File: config.mk
export PLATFORM = asap7
export DESIGN_NAME = fifo_rd_ctrl
export DESIGN_NICKNAME = d
export VERILOG_FILES = /design/src/rtl/fifo_pkg.sv /design/src/rtl/ptr_sync.sv /design/src/rtl/fifo_rd_ctrl.sv
export SDC_FILE = /design/constraint.sdc
export NUM_CORES = 1
export LEC_CHECK = 0
export ABC_CLOCK_PERIOD_IN_PS = 450
export BUFFER_PORTS_ARGS = -buffer_cell BUFx2_ASAP7_75t_R
export CORE_ASPECT_RATIO = 0.5
export CORE_MARGIN = 1.2
export CORE_UTILIZATION = 53
export CORNER = BC
export CTS_CLUSTER_DIAMETER = 50
export DETAILED_ROUTE_END_ITERATION = 12
export GPL_TIMING_DRIVEN = 0
export HOLD_SLACK_MARGIN = 6.0
export PLACE_DENSITY = 0.76
export SLEW_MARGIN = 20
export SYNTH_ARGS = -nofsm -noshare
export SYNTH_HDL_FRONTEND = slang
export SYNTH_HIERARCHICAL = 1
export SYNTH_MINIMUM_KEEP_SIZE = 0
export SYNTH_SLANG_ARGS = --single-unit
File: constraint.sdc
# times in ps, capacitances in fF
create_clock -name rclk -period 450 [get_ports rclk]
set_input_delay 22.5 -clock rclk [delete_from_list [all_inputs] [get_ports rclk]]
set_output_delay 22.5 -clock rclk [all_outputs]
set_load 2 [all_outputs]
File: src/rtl/fifo_pkg.sv
// fifo_pkg: pointer width rule and Gray/binary conversions shared by both FIFO controllers
package fifo_pkg;
  localparam int GW = 32;
  function automatic int ptr_width(input int aw);
    return aw + 1;
  endfunction
  function automatic logic [GW-1:0] bin2gray(input logic [GW-1:0] b);
    return b ^ (b >> 1);
  endfunction
  function automatic logic [GW-1:0] gray2bin(input logic [GW-1:0] g);
    logic [GW-1:0] b;
    b = g;
    for (int i = 1; i < GW; i++) b = b ^ (g >> i);
    return b;
  endfunction
endpackage

File: src/rtl/ptr_sync.sv
// ptr_sync: two-flop synchroniser for a Gray pointer entering another clock domain
module ptr_sync #(
  parameter int width = 4
) (
  input  logic             clk,
  input  logic             rst_n,
  input  logic [width-1:0] d,
  output logic [width-1:0] q
);
  logic [width-1:0] s1_q, s2_q;
  always_ff @(posedge clk or negedge rst_n)
    if (!rst_n) begin
      s1_q <= '0;
      s2_q <= '0;
    end else begin
      s1_q <= d;
      s2_q <= s1_q;
    end
  assign q = s2_q;
endmodule

File: src/rtl/fifo_rd_ctrl.sv
// fifo_rd_ctrl: read-side FIFO controller with a 2-entry stream buffer hiding the memory read latency
module fifo_rd_ctrl
  import fifo_pkg::*;
#(
  parameter int data_width    = 16,
  parameter int addr_width    = 8,
  parameter int aempty_thresh = 2
) (
  input  logic                  rclk,
  input  logic                  rrst_n,
  input  logic [addr_width:0]   wptr,
  input  logic [data_width-1:0] rdata,
  output logic [addr_width-1:0] raddr,
  output logic                  rclken,
  output logic [addr_width:0]   rptr,
  output logic                  rempty,
  output logic                  raempty,
  output logic [addr_width:0]   rlevel,
  output logic [data_width-1:0] out_data,
  output logic                  out_valid,
  input  logic                  out_ready
);
  localparam int pw = ptr_width(addr_width);
  logic [pw-1:0] rq2, wbin_s, rbin_q, rbin_d, rptr_q, rptr_d, rlevel_q, rlevel_d;
  logic rempty_q, rempty_d, raempty_q, raempty_d, inflight_q, fetch, pop, slot;
  logic [1:0] cnt_q, cnt_d, rem;
  logic [data_width-1:0] b0_q, b0_d, b1_q, b1_d;
  ptr_sync #(.width(pw)) u_sync (.clk(rclk), .rst_n(rrst_n), .d(wptr), .q(rq2));
  // words held plus the one in flight may never exceed the two buffer slots
  always_comb begin
    wbin_s    = pw'(gray2bin(GW'(rq2)));
    pop       = (cnt_q != 2'd0) && out_ready;
    fetch     = !rempty_q && ((3'(cnt_q) + 3'(inflight_q) - 3'(pop)) < 3'd2);
    rbin_d    = rbin_q + pw'(fetch);
    rptr_d    = pw'(bin2gray(GW'(rbin_d)));
    rempty_d  = rptr_d == rq2;
    rlevel_d  = wbin_s - rbin_d;
    raempty_d = rlevel_d <= pw'(aempty_thresh);
    cnt_d     = cnt_q + 2'(inflight_q) - 2'(pop);
    rem       = cnt_q - 2'(pop);
    slot      = rem != 2'd0;
    b0_d      = (inflight_q && !slot) ? rdata : pop ? b1_q : b0_q;
    b1_d      = (inflight_q && slot) ? rdata : b1_q;
  end
  always_ff @(posedge rclk or negedge rrst_n)
    if (!rrst_n) begin
      rbin_q     <= '0;
      rptr_q     <= '0;
      rlevel_q   <= '0;
      rempty_q   <= 1'b1;
      raempty_q  <= 1'b1;
      inflight_q <= 1'b0;
      cnt_q      <= '0;
      b0_q       <= '0;
      b1_q       <= '0;
    end else begin
      rbin_q     <= rbin_d;
      rptr_q     <= rptr_d;
      rlevel_q   <= rlevel_d;
      rempty_q   <= rempty_d;
      raempty_q  <= raempty_d;
      inflight_q <= fetch;
      cnt_q      <= cnt_d;
      b0_q       <= b0_d;
      b1_q       <= b1_d;
    end
  assign raddr     = rbin_q[addr_width-1:0];
  assign rclken    = fetch;
  assign rptr      = rptr_q;
  assign rempty    = rempty_q;
  assign raempty   = raempty_q;
  assign rlevel    = rlevel_q;
  assign out_data  = b0_q;
  assign out_valid = cnt_q != 2'd0;
endmodule
======== Word level (Yosys, flattened, before mapping) ========
Index checks and enable logic that the tools add are counted.
word-level totals
  flip-flop bits (word level) ............. 82
  bits in latches ......................... 0
  memory bits (writable) .................. 0
  memory bits (read-only) ................. 0
  input bits .............................. 28
  word-level logic and storage cells ...... 41
  memories kept ........................... 0
cells by class
  add/subtract/negate cells ............... 7
  multipliers ............................. 0
  div/mod/pow operators ................... 0
  $lt $le $gt $ge ......................... 2
  equality and inequality tests ........... 1
  shift-type cells ........................ 0
  multiplexer cells ....................... 2
  bitwise logic cells ..................... 9
  reduce and logical (&&, ||, !) cells .... 9
operators with widths
  kind                                                        count
  2-to-1 mux 16 bit                                           2
  XOR 9 x 8 -> 9 bit                                          2
  adder 9 x 1 -> 9 bit                                        1
  == test 9 bit                                               1
  <= comparator 9 x 2 -> 1 bit, second input constant         1
  subtractor 9 bit                                            1
  XOR 9 x 1 -> 9 bit                                          1
  XOR 9 x 2 -> 9 bit                                          1
  XOR 9 x 3 -> 9 bit                                          1
  XOR 9 x 4 -> 9 bit                                          1
  XOR 9 x 5 -> 9 bit                                          1
  XOR 9 x 6 -> 9 bit                                          1
  XOR 9 x 7 -> 9 bit                                          1
  nonzero test 2 bit                                          3
  logical AND 1 bit                                           4
  subtractor 2 x 1 -> 2 bit                                   2
  adder 2 x 1 -> 3 bit                                        1
  less-than comparator 3 x 2 -> 1 bit, second input constant  1
  subtractor 3 x 1 -> 3 bit                                   1
  adder 2 x 1 -> 2 bit                                        1
  logical NOT 1 bit                                           2

======== Longest topological paths before layout ========
Gate-level depths: netlist (run 1).
  depth after elaboration ................. 10
  gate-level depth with buffers ........... 15
  depth with buffers taken out ............ 15

======== Cells and area by module ========
The synthesis (run 1) kept the hierarchy.
by module, submodules not included
  module        instances  cells each  area each (µm²)  seq. area each (µm²)
  fifo_rd_ctrl  1          368         55.477           23.882
  ptr_sync      1          37          8.179            6.823

======== Worst setup path before layout (run 1) ========
OpenSTA, ideal clock, no wires.
  path kind ............................... reg-to-reg
  from .................................... register u_sync.s2_q[8], in the netlist u_sync/q[8]
  to ...................................... register raempty_q, in the netlist raempty
  setup time .............................. 14.9 ps
  arrival ................................. 375.9 ps
  data required time ...................... 435.1 ps
  setup slack ............................. 59.2 ps
  cell stages (with the launch flop) ...... 16
  path buffers ............................ 0
  period minus slack after synthesis ...... 390.8 ps
  cell sequence ........................... DFFASRHQNx1 > INVx3 > XNOR2x2 > XOR2x2 > XNOR2x1 > XNOR2x2 > OR2x2 > FAx1 > INVx1 > OAI21x1 > MAJx2 > AO32x2 > AO211x2 > AND4x1 > OA211x2 > AND4x2
on the way
  longest elaborated chain between the ends .. 10
ends and longest elaborated chain
  element                           RTL line            RTL
  from (decl)                       ptr_sync.sv:10      logic [width-1:0] s1_q, s2_q;
  from (signal assigned)            ptr_sync.sv:17      s2_q <= s1_q;
  XOR 9 x 8 -> 9 bit                fifo_pkg.sv:13      for (int i = 1; i < GW; i++) b = b ^ (g >> i);
  XOR 9 x 7 -> 9 bit                fifo_pkg.sv:13
  XOR 9 x 6 -> 9 bit                fifo_pkg.sv:13
  XOR 9 x 5 -> 9 bit                fifo_pkg.sv:13
  XOR 9 x 4 -> 9 bit                fifo_pkg.sv:13
  XOR 9 x 3 -> 9 bit                fifo_pkg.sv:13
  XOR 9 x 2 -> 9 bit                fifo_pkg.sv:13
  XOR 9 x 1 -> 9 bit (*)            fifo_pkg.sv:13
  subtractor 9 bit (*)              fifo_rd_ctrl.sv:37  rlevel_d = wbin_s - rbin_d;
  <= comparator 9 x 2 -> 1 bit (*)  fifo_rd_ctrl.sv:38  raempty_d = rlevel_d <= pw'(aempty_thresh);
  via raempty_d                     fifo_rd_ctrl.sv:25  logic rempty_q, rempty_d, raempty_q, raempty_d, inflight_q, fetch, pop, slot;
  to (signal assigned)              fifo_rd_ctrl.sv:61  raempty_q <= raempty_d;
  to (decl)                         fifo_rd_ctrl.sv:25
Mark *: on every way through the listed nets, which the timed path passes. The rest lies on a longest branch.
A chain may end at the register's enable or synchronous reset.

======== Worst setup path after layout (run 1) ========
Ends and elaborated chain as after synthesis.

==> impl_metrics.py, run 1 <==
metrics = {
    "run_status": {
        "status": "completed",
    },
    "grt": {
        "grt_start_max_net_pins": 31,
        "grt_pass1_vias": 4119,
        "grt_first_pass_wirelength_mm": 1.920,
        "grt_overflow": 0,
        "grt.total_usage_pct": 8.254,
    },
    "final_layout": {
        "stdcell_area_um2": 81.43,
        "area_growth_pct": 27.92,
        "final_nets": 670,
        "antenna_cells": 0,
        "fill_cells": 609,
        "regArea_um2": 30.71,
        "multiInputGateArea_um2": 27.85,
        "drive_above_1_share_pct": 43.65,
        "final_common_cell": "BUFx2",
        "fin_cells": 702,
        "layout_common_cells": "BUFx2, DFFASRHQNx1, TIEHIx1",
    },
    "pwr": {
        "leakage_nw": 39.39,
        "vdd_drop_max_mv": 7.606,
        "powerDensity_mw_per_mm2": 21490,
    },
    "critical_path": {
        "r2r_start": "u_sync/q[8]",
        "rr_worst_depth": 15,
        "crit_path_end_kind": "flip-flop",
        "path_buf_inv": 2,
        "cp_common_cell": "XNOR2x2",
        "max_stage_delay_ps": 47,
        "crit_path_start_kind": "flip-flop",
        "critical_path_class": "reg -> reg",
        "worstPathMaxFanout": 9,
        "cp.required_ps": 484,
        "rrSetupSlack_ps": 36,
        "critPathTopFamily": "XOR/XNOR gates",
        "regToRegEndpoint": "raempty",
        "cp_data_arrival_time_ps": 449,
        "slowest_stage": "DFFASRHQNx1",
        "cp_cell_sequence": "INVx3 -> XNOR2x2 -> XOR2x2 -> XNOR2x1 -> XNOR2x2 -> OR2x2 -> FAx1 -> INVx1 -> OAI21x1 -> MAJx2 -> AO21x1 -> AO221x1 -> AND4x1 -> OA211x2 -> AND4x2",
    },
    "placement": {
        "dp_hpwl_um": 822.6,
        "dp_cells": 615,
        "postPlaceCellArea_um2": 74.71,
        "place_congestion": 0.5460,
        "io_buffers": 73,
    },
    "synth": {
        "syn_area_um2": 63.66,
        "ys_async_sr_fraction_pct": 100.0,
        "synth-seq-cells": 81,
        "synthAdderAreaFrac_pct": 0.5268,
        "synth_cell_types": 40,
        "yosysWarningCount": 33,
        "synthCells": 405,
        "synth-xor-area-share_pct": 12.90,
        "syn_area_per_cell_um2": 0.1572,
        "synth_simple_gate_area_share_pct": 12.80,
        "synth_flop_cell": "DFFASRHQNx1",
        "synth-compound-area-share_pct": 17.52,
        "ys_seq_area_share_pct": 48.24,
        "synth_comb_area_leader": "compound AO/OA/AOI/OAI gates",
    },
    "drt": {
        "drt-total-wl_mm": 1.164,
        "drtAntennaViolNets": 0,
        "via_count": 4357,
        "drt_iter0_markers": 119,
        "wl_per_cell_um": 1.658,
        "drc_errors": 0,
        "drtPass1Iterations": 4,
        "via_per_inst": 6.207,
    },
    "timing": {
        "max_freq_ghz": 2.415,
        "post-route-period-util_pct": 92.02,
        "hold_viol": 0,
        "finalClockSkew_ps": 3.128,
        "rsz0062_at_grt": "no",
        "finalSetupTns_ps": 0,
        "fin_crit_ps": 414.1,
        "setup_viol": 0,
        "relSlewSlack_pct": 71.85,
        "tightest_slew_ps": 90.08,
        "report.final.slew_viol_count": 0,
    },
    "die": {
        "start_util_pct": 54.52,
        "core_area_um2": 116.8,
        "die_y_um": 10.15,
        "pin_count": 74,
        "die_w_um": 17.90,
        "dieArea_um2": 181.6,
        "rows": 28,
    },
    "clock_network": {
        "postCtsResizedCells": 0,
        "cts_tree": "built",
        "cts_max_path_buffers": 2,
        "htree_num_levels": 3,
        "path_clk_slew_ps": 21,
        "clk_latency_ps": 48,
        "root_buffer": "BUFx4",
        "numCtsBuffers": 9,
        "numClockSinks": 81,
    },
    "worst_hold_path": {
        "min_to": "b1_q[5]",
        "min_path_cells": 4,
        "hold_class": "in -> reg",
        "min-delay-start": "rdata[5]",
    },
    "run": {
        "maxCapViolCount": 0,
    },
}
==> synth_stat cells (3+ instances only) <==
master       number  area share [%]
AND2x2           10             1.4
AND3x1           19             2.6
AND4x1            7             1.1
AO21x1           44             6.0
AOI211x1         19             5.2
BUFx2            11             1.3
DFFASRHQNx1      81              48
INVx1            58             4.0
INVx3            18             2.1
NAND2x1           6            0.82
NOR2x1           23             3.2
OA211x2           4            0.73
OA21x2            4            0.64
OAI21x1           3            0.55
OR2x2             8             1.1
OR3x1             3            0.41
OR5x1             3            0.55
XNOR2x2          45              11
XOR2x2            4             1.0
==> through the flow <==
stage	hold slack, ps	setup WS (ps)	util, %	power, mW
2_1_floorplan	-3.292	59.24	-	1.403
3_3_place_gp	23.55	43.25	63.44	1.572
3_5_place_dp	23.65	40.26	63.99	1.585
4_1_cts	6.107	35.91	69.68	1.757
5_1_grt	6.051	22.89	69.74	1.820
6_report	8.706	35.89	69.74	1.750
==> logic make-up (layout without fill, tap and decap cells) <==
kind of cell	after synthesis	count (layout)
AOI/OAI and AO/OA	91	91
buffers and inverters	91	253
and+or+nand+nor	87	87
DFF	81	81
xor gates and xnor gates	51	51
adders and majority gates	2	2
other	2	81
==> what timing repair did <==
item                      in CTS  in global routing
setup buffers                  0                  0
hold buffers                  70                  1
hold endpoints to repair      67                  1
==> worst reg2reg max path: cells and delay by family, from the launching register on <==
family | cells | stage delay, ps
buffers and inverters | 2 | 25
AO/OA/AOI/OAI | 4 | 79
flip-flops | 1 | 47
adder cells (fa/ha/maj) | 2 | 50
XOR/XNOR | 4 | 129
AND/OR/NAND/NOR | 3 | 71
==> final cells by class <==
class                   count  area share [%]
inverters                  79           4.996
flip-flops and latches     81           37.71
well taps                  56           2.005
clock buffers              11           1.307
repair buffers            146           13.68
tie cells                  81           4.351
plain buffers              12           1.164
multi-input cells         231           34.20
clock inverters             5          0.5909
==> report_power, final <==
part	internal, mW	switching, mW	leakage (nW)
clock network	0.0617	0.101	1.15
logic	0.552	0.535	28.8
registers	0.426	0.0737	9.47
==> worst max-delay path by stage <==
stage	start	end	slack [ps]	cells after the start
after CTS	u_sync/q[8]	raempty	36	15
after detailed placement	u_sync/q[8]	raempty	40	15
after floorplan	u_sync/q[8]	raempty	59	15
after global placement	u_sync/q[8]	raempty	43	15
final	u_sync/q[8]	raempty	36	15
after global routing	u_sync/q[8]	raempty	23	15
==> registers in the layout, summed over array words and instances, names as in the netlist <==
register,count
inflight_q,1
b1_q,16
rptr,8
u_sync/s1_q,9
cnt_q,2
out_data,16
raempty,1
rempty,1
rbin_q,9
rlevel,9
u_sync/q,9
==> metal layers <==
layer / part of all wire [%] / track usage (%) / routed length (um)
M4: 8.8 / 2.810 / 103
M7: 0 / 0 / 0
M3: 50 / 17.42 / 584
M2: 37 / 17.52 / 427
M5: 4.2 / 2.422 / 49
M6: 0 / 0 / 0
Power figures use the tool's default switching activity.
==> run 2, diff against run 1 <==
--- a/config.mk
+++ b/config.mk
@@ -17,4 +17,5 @@
 export HOLD_SLACK_MARGIN = 6.0
 export PLACE_DENSITY = 0.76
+export RECOVER_POWER = 25
 export SLEW_MARGIN = 20
 export SYNTH_ARGS = -nofsm -noshare
==> constraint.sdc (replaced) <==
# times in ps, capacitances in fF
create_clock -name rclk -period 450 [get_ports rclk]
set_input_delay 22.5 -clock rclk [delete_from_list [all_inputs] [get_ports rclk]]
set_output_delay 22.5 -clock rclk [all_outputs]
set_load 0.5 [all_outputs]
==> impl_metrics.py, run 2 (same netlist as run 1, synthesis figures left out) <==
metrics = {
    "critical_path": {
        "startpoint": "u_sync/q[8]",
        "r2r_start": "u_sync/q[8]",
        "rr_worst_depth": 15,
        "regToRegEndpoint": "raempty",
        "crit_path_end_kind": "flip-flop",
        "cp_data_arrival_time_ps": 449,
        "crit_end": "raempty",
        "cp_common_cell": "XNOR2x2",
        "crit_path_start_kind": "flip-flop",
        "cp_cell_sequence": "INVx3 -> XNOR2x2 -> XOR2x2 -> XNOR2x1 -> XNOR2x2 -> OR2x2 -> FAx1 -> INVx1 -> OAI21x1 -> MAJx2 -> AO21x1 -> AO221x1 -> AND4x1 -> OA211x2 -> AND4x2",
        "critical_path_class": "reg -> reg",
        "worstPathMaxFanout": 9,
        "slowest_stage": "DFFASRHQNx1",
        "rrSetupSlack_ps": 36,
        "cp.required_ps": 484,
        "max_stage_delay_ps": 47,
    },
    "clock_network": {
        "path_clk_slew_ps": 22,
        "cts_max_path_buffers": 2,
        "numCtsBuffers": 9,
        "cts_tree": "built",
        "root_buffer": "BUFx4",
        "numClockSinks": 81,
        "clk_latency_ps": 48,
        "postCtsResizedCells": 0,
        "htree_num_levels": 3,
    },
    "die": {
        "start_util_pct": 54.52,
        "dieArea_um2": 181.6,
        "rows": 28,
        "die_w_um": 17.90,
        "die_y_um": 10.15,
        "core_area_um2": 116.8,
        "pin_count": 74,
    },
    "final_layout": {
        "antenna_cells": 0,
        "multiInputGateArea_um2": 27.85,
        "stdcell_area_um2": 80.93,
        "drive_above_1_share_pct": 43.65,
        "layout_common_cells": "BUFx2, DFFASRHQNx1, TIEHIx1",
        "fill_cells": 615,
        "final_common_cell": "BUFx2",
        "final_nets": 670,
        "area_growth_pct": 27.14,
        "regArea_um2": 30.71,
    },
    "drt": {
        "via_count": 4364,
        "drc_errors": 0,
        "drt_iter0_markers": 114,
        "drtAntennaViolNets": 0,
        "drtPass1Iterations": 4,
        "via_per_inst": 6.217,
        "wl_per_cell_um": 1.662,
        "drt-total-wl_mm": 1.167,
    },
    "grt": {
        "grt_pass1_vias": 4119,
        "grt_first_pass_wirelength_mm": 1.920,
        "grt.total_usage_pct": 8.254,
        "grt_start_max_net_pins": 31,
        "grt_overflow": 0,
    },
    "timing": {
        "fin_crit_ps": 414.2,
        "max_freq_ghz": 2.415,
        "post-route-period-util_pct": 92.03,
        "finalSetupTns_ps": 0,
        "finalClockSkew_ps": 3.127,
        "hold_viol": 0,
        "report.final.slew_viol_count": 0,
        "rsz0062_at_grt": "no",
        "tightest_slew_ps": 104.4,
        "setup_viol": 0,
        "relSlewSlack_pct": 67.37,
    },
    "worst_hold_path": {
        "hold_class": "in -> reg",
    },
    "pwr": {
        "leakage_nw": 38.82,
        "powerDensity_mw_per_mm2": 21050,
        "vdd_drop_max_mv": 7.437,
    },
    "placement": {
        "dp_hpwl_um": 822.6,
        "postPlaceCellArea_um2": 74.71,
        "place_congestion": 0.5460,
        "io_buffers": 73,
    },
    "run_status": {
        "status": "completed",
    },
    "run": {
        "maxCapViolCount": 0,
    },
}
## run 2: cell count changes in the layout (fill, tap and decap cells not counted)
| cell | change |
|---|---|
| BUFx16f | -2 |
| BUFx2 | +2 |
## run 2: repair_timing
item,in CTS,in global routing
setup buffers,0,0
hold buffers,70,1
hold endpoints to repair,67,1
## run 2: worst min-delay path by stage
stage	end	start	depth (start not counted)	slack [ps]
2_1_floorplan	raempty	rrst_n	0	-3
3_5_place_dp	u_sync/s1_q[0]	wptr[0]	1	24
6_report	b1_q[5]	rdata[5]	4	9
5_1_grt	u_sync/s1_q[2]	wptr[2]	4	6
3_3_place_gp	u_sync/s1_q[0]	wptr[0]	1	24
4_1_cts	u_sync/s1_q[4]	wptr[4]	4	6
## run 2: cell type report
cell class | count | area share, %
sequential | 81 | 37.94
multi-input combinational | 231 | 34.41
timing repair buffer | 146 | 13.15
inverter | 79 | 5.026
tie | 81 | 4.378
tap | 56 | 2.018
clock buffer | 11 | 1.315
buffer | 12 | 1.171
clock inverter | 5 | 0.5945
## run 2: critical path: cells and delay by family, from the launching register on
kind / cells / cell delay, ps
compound gates: 4 / 78
fa+ha+maj: 2 / 49
flops: 1 / 47
buf+inv: 2 / 24
simple gates: 3 / 71
xor+xnor: 4 / 127
## run 2: through the flow
stage	cells	util (%)	hold slack (ps)	setup WS [ps]	total power [mW]
4_1_cts	701	69.68	6.107	35.91	1.712
3_3_place_gp	613	63.44	23.55	43.25	1.527
6_report	702	69.32	8.554	35.85	1.704
2_1_floorplan	484	-	-3.292	59.24	1.359
5_1_grt	702	69.32	6.051	22.89	1.774
3_5_place_dp	615	63.99	23.65	40.26	1.541
## run 2: report_power, final
group	switching, mW	total, mW	internal, mW
Combinational	0.492	1.04	0.549
Sequential	0.0734	0.500	0.426
Clock	0.101	0.163	0.0618
## run 2: metal layers
| layer | global-route usage (%) | up-vias | routed length, um |
|---|---|---|---|
| M3 | 17.42 | 273 | 588 |
| M4 | 2.810 | 55 | 108 |
| M7 | 0 | - | 0 |
| M6 | 0 | 0 | 0 |
| M5 | 2.422 | 0 | 50 |
| M2 | 17.52 | 2332 | 419 |
| M1 | - | 1704 | - |
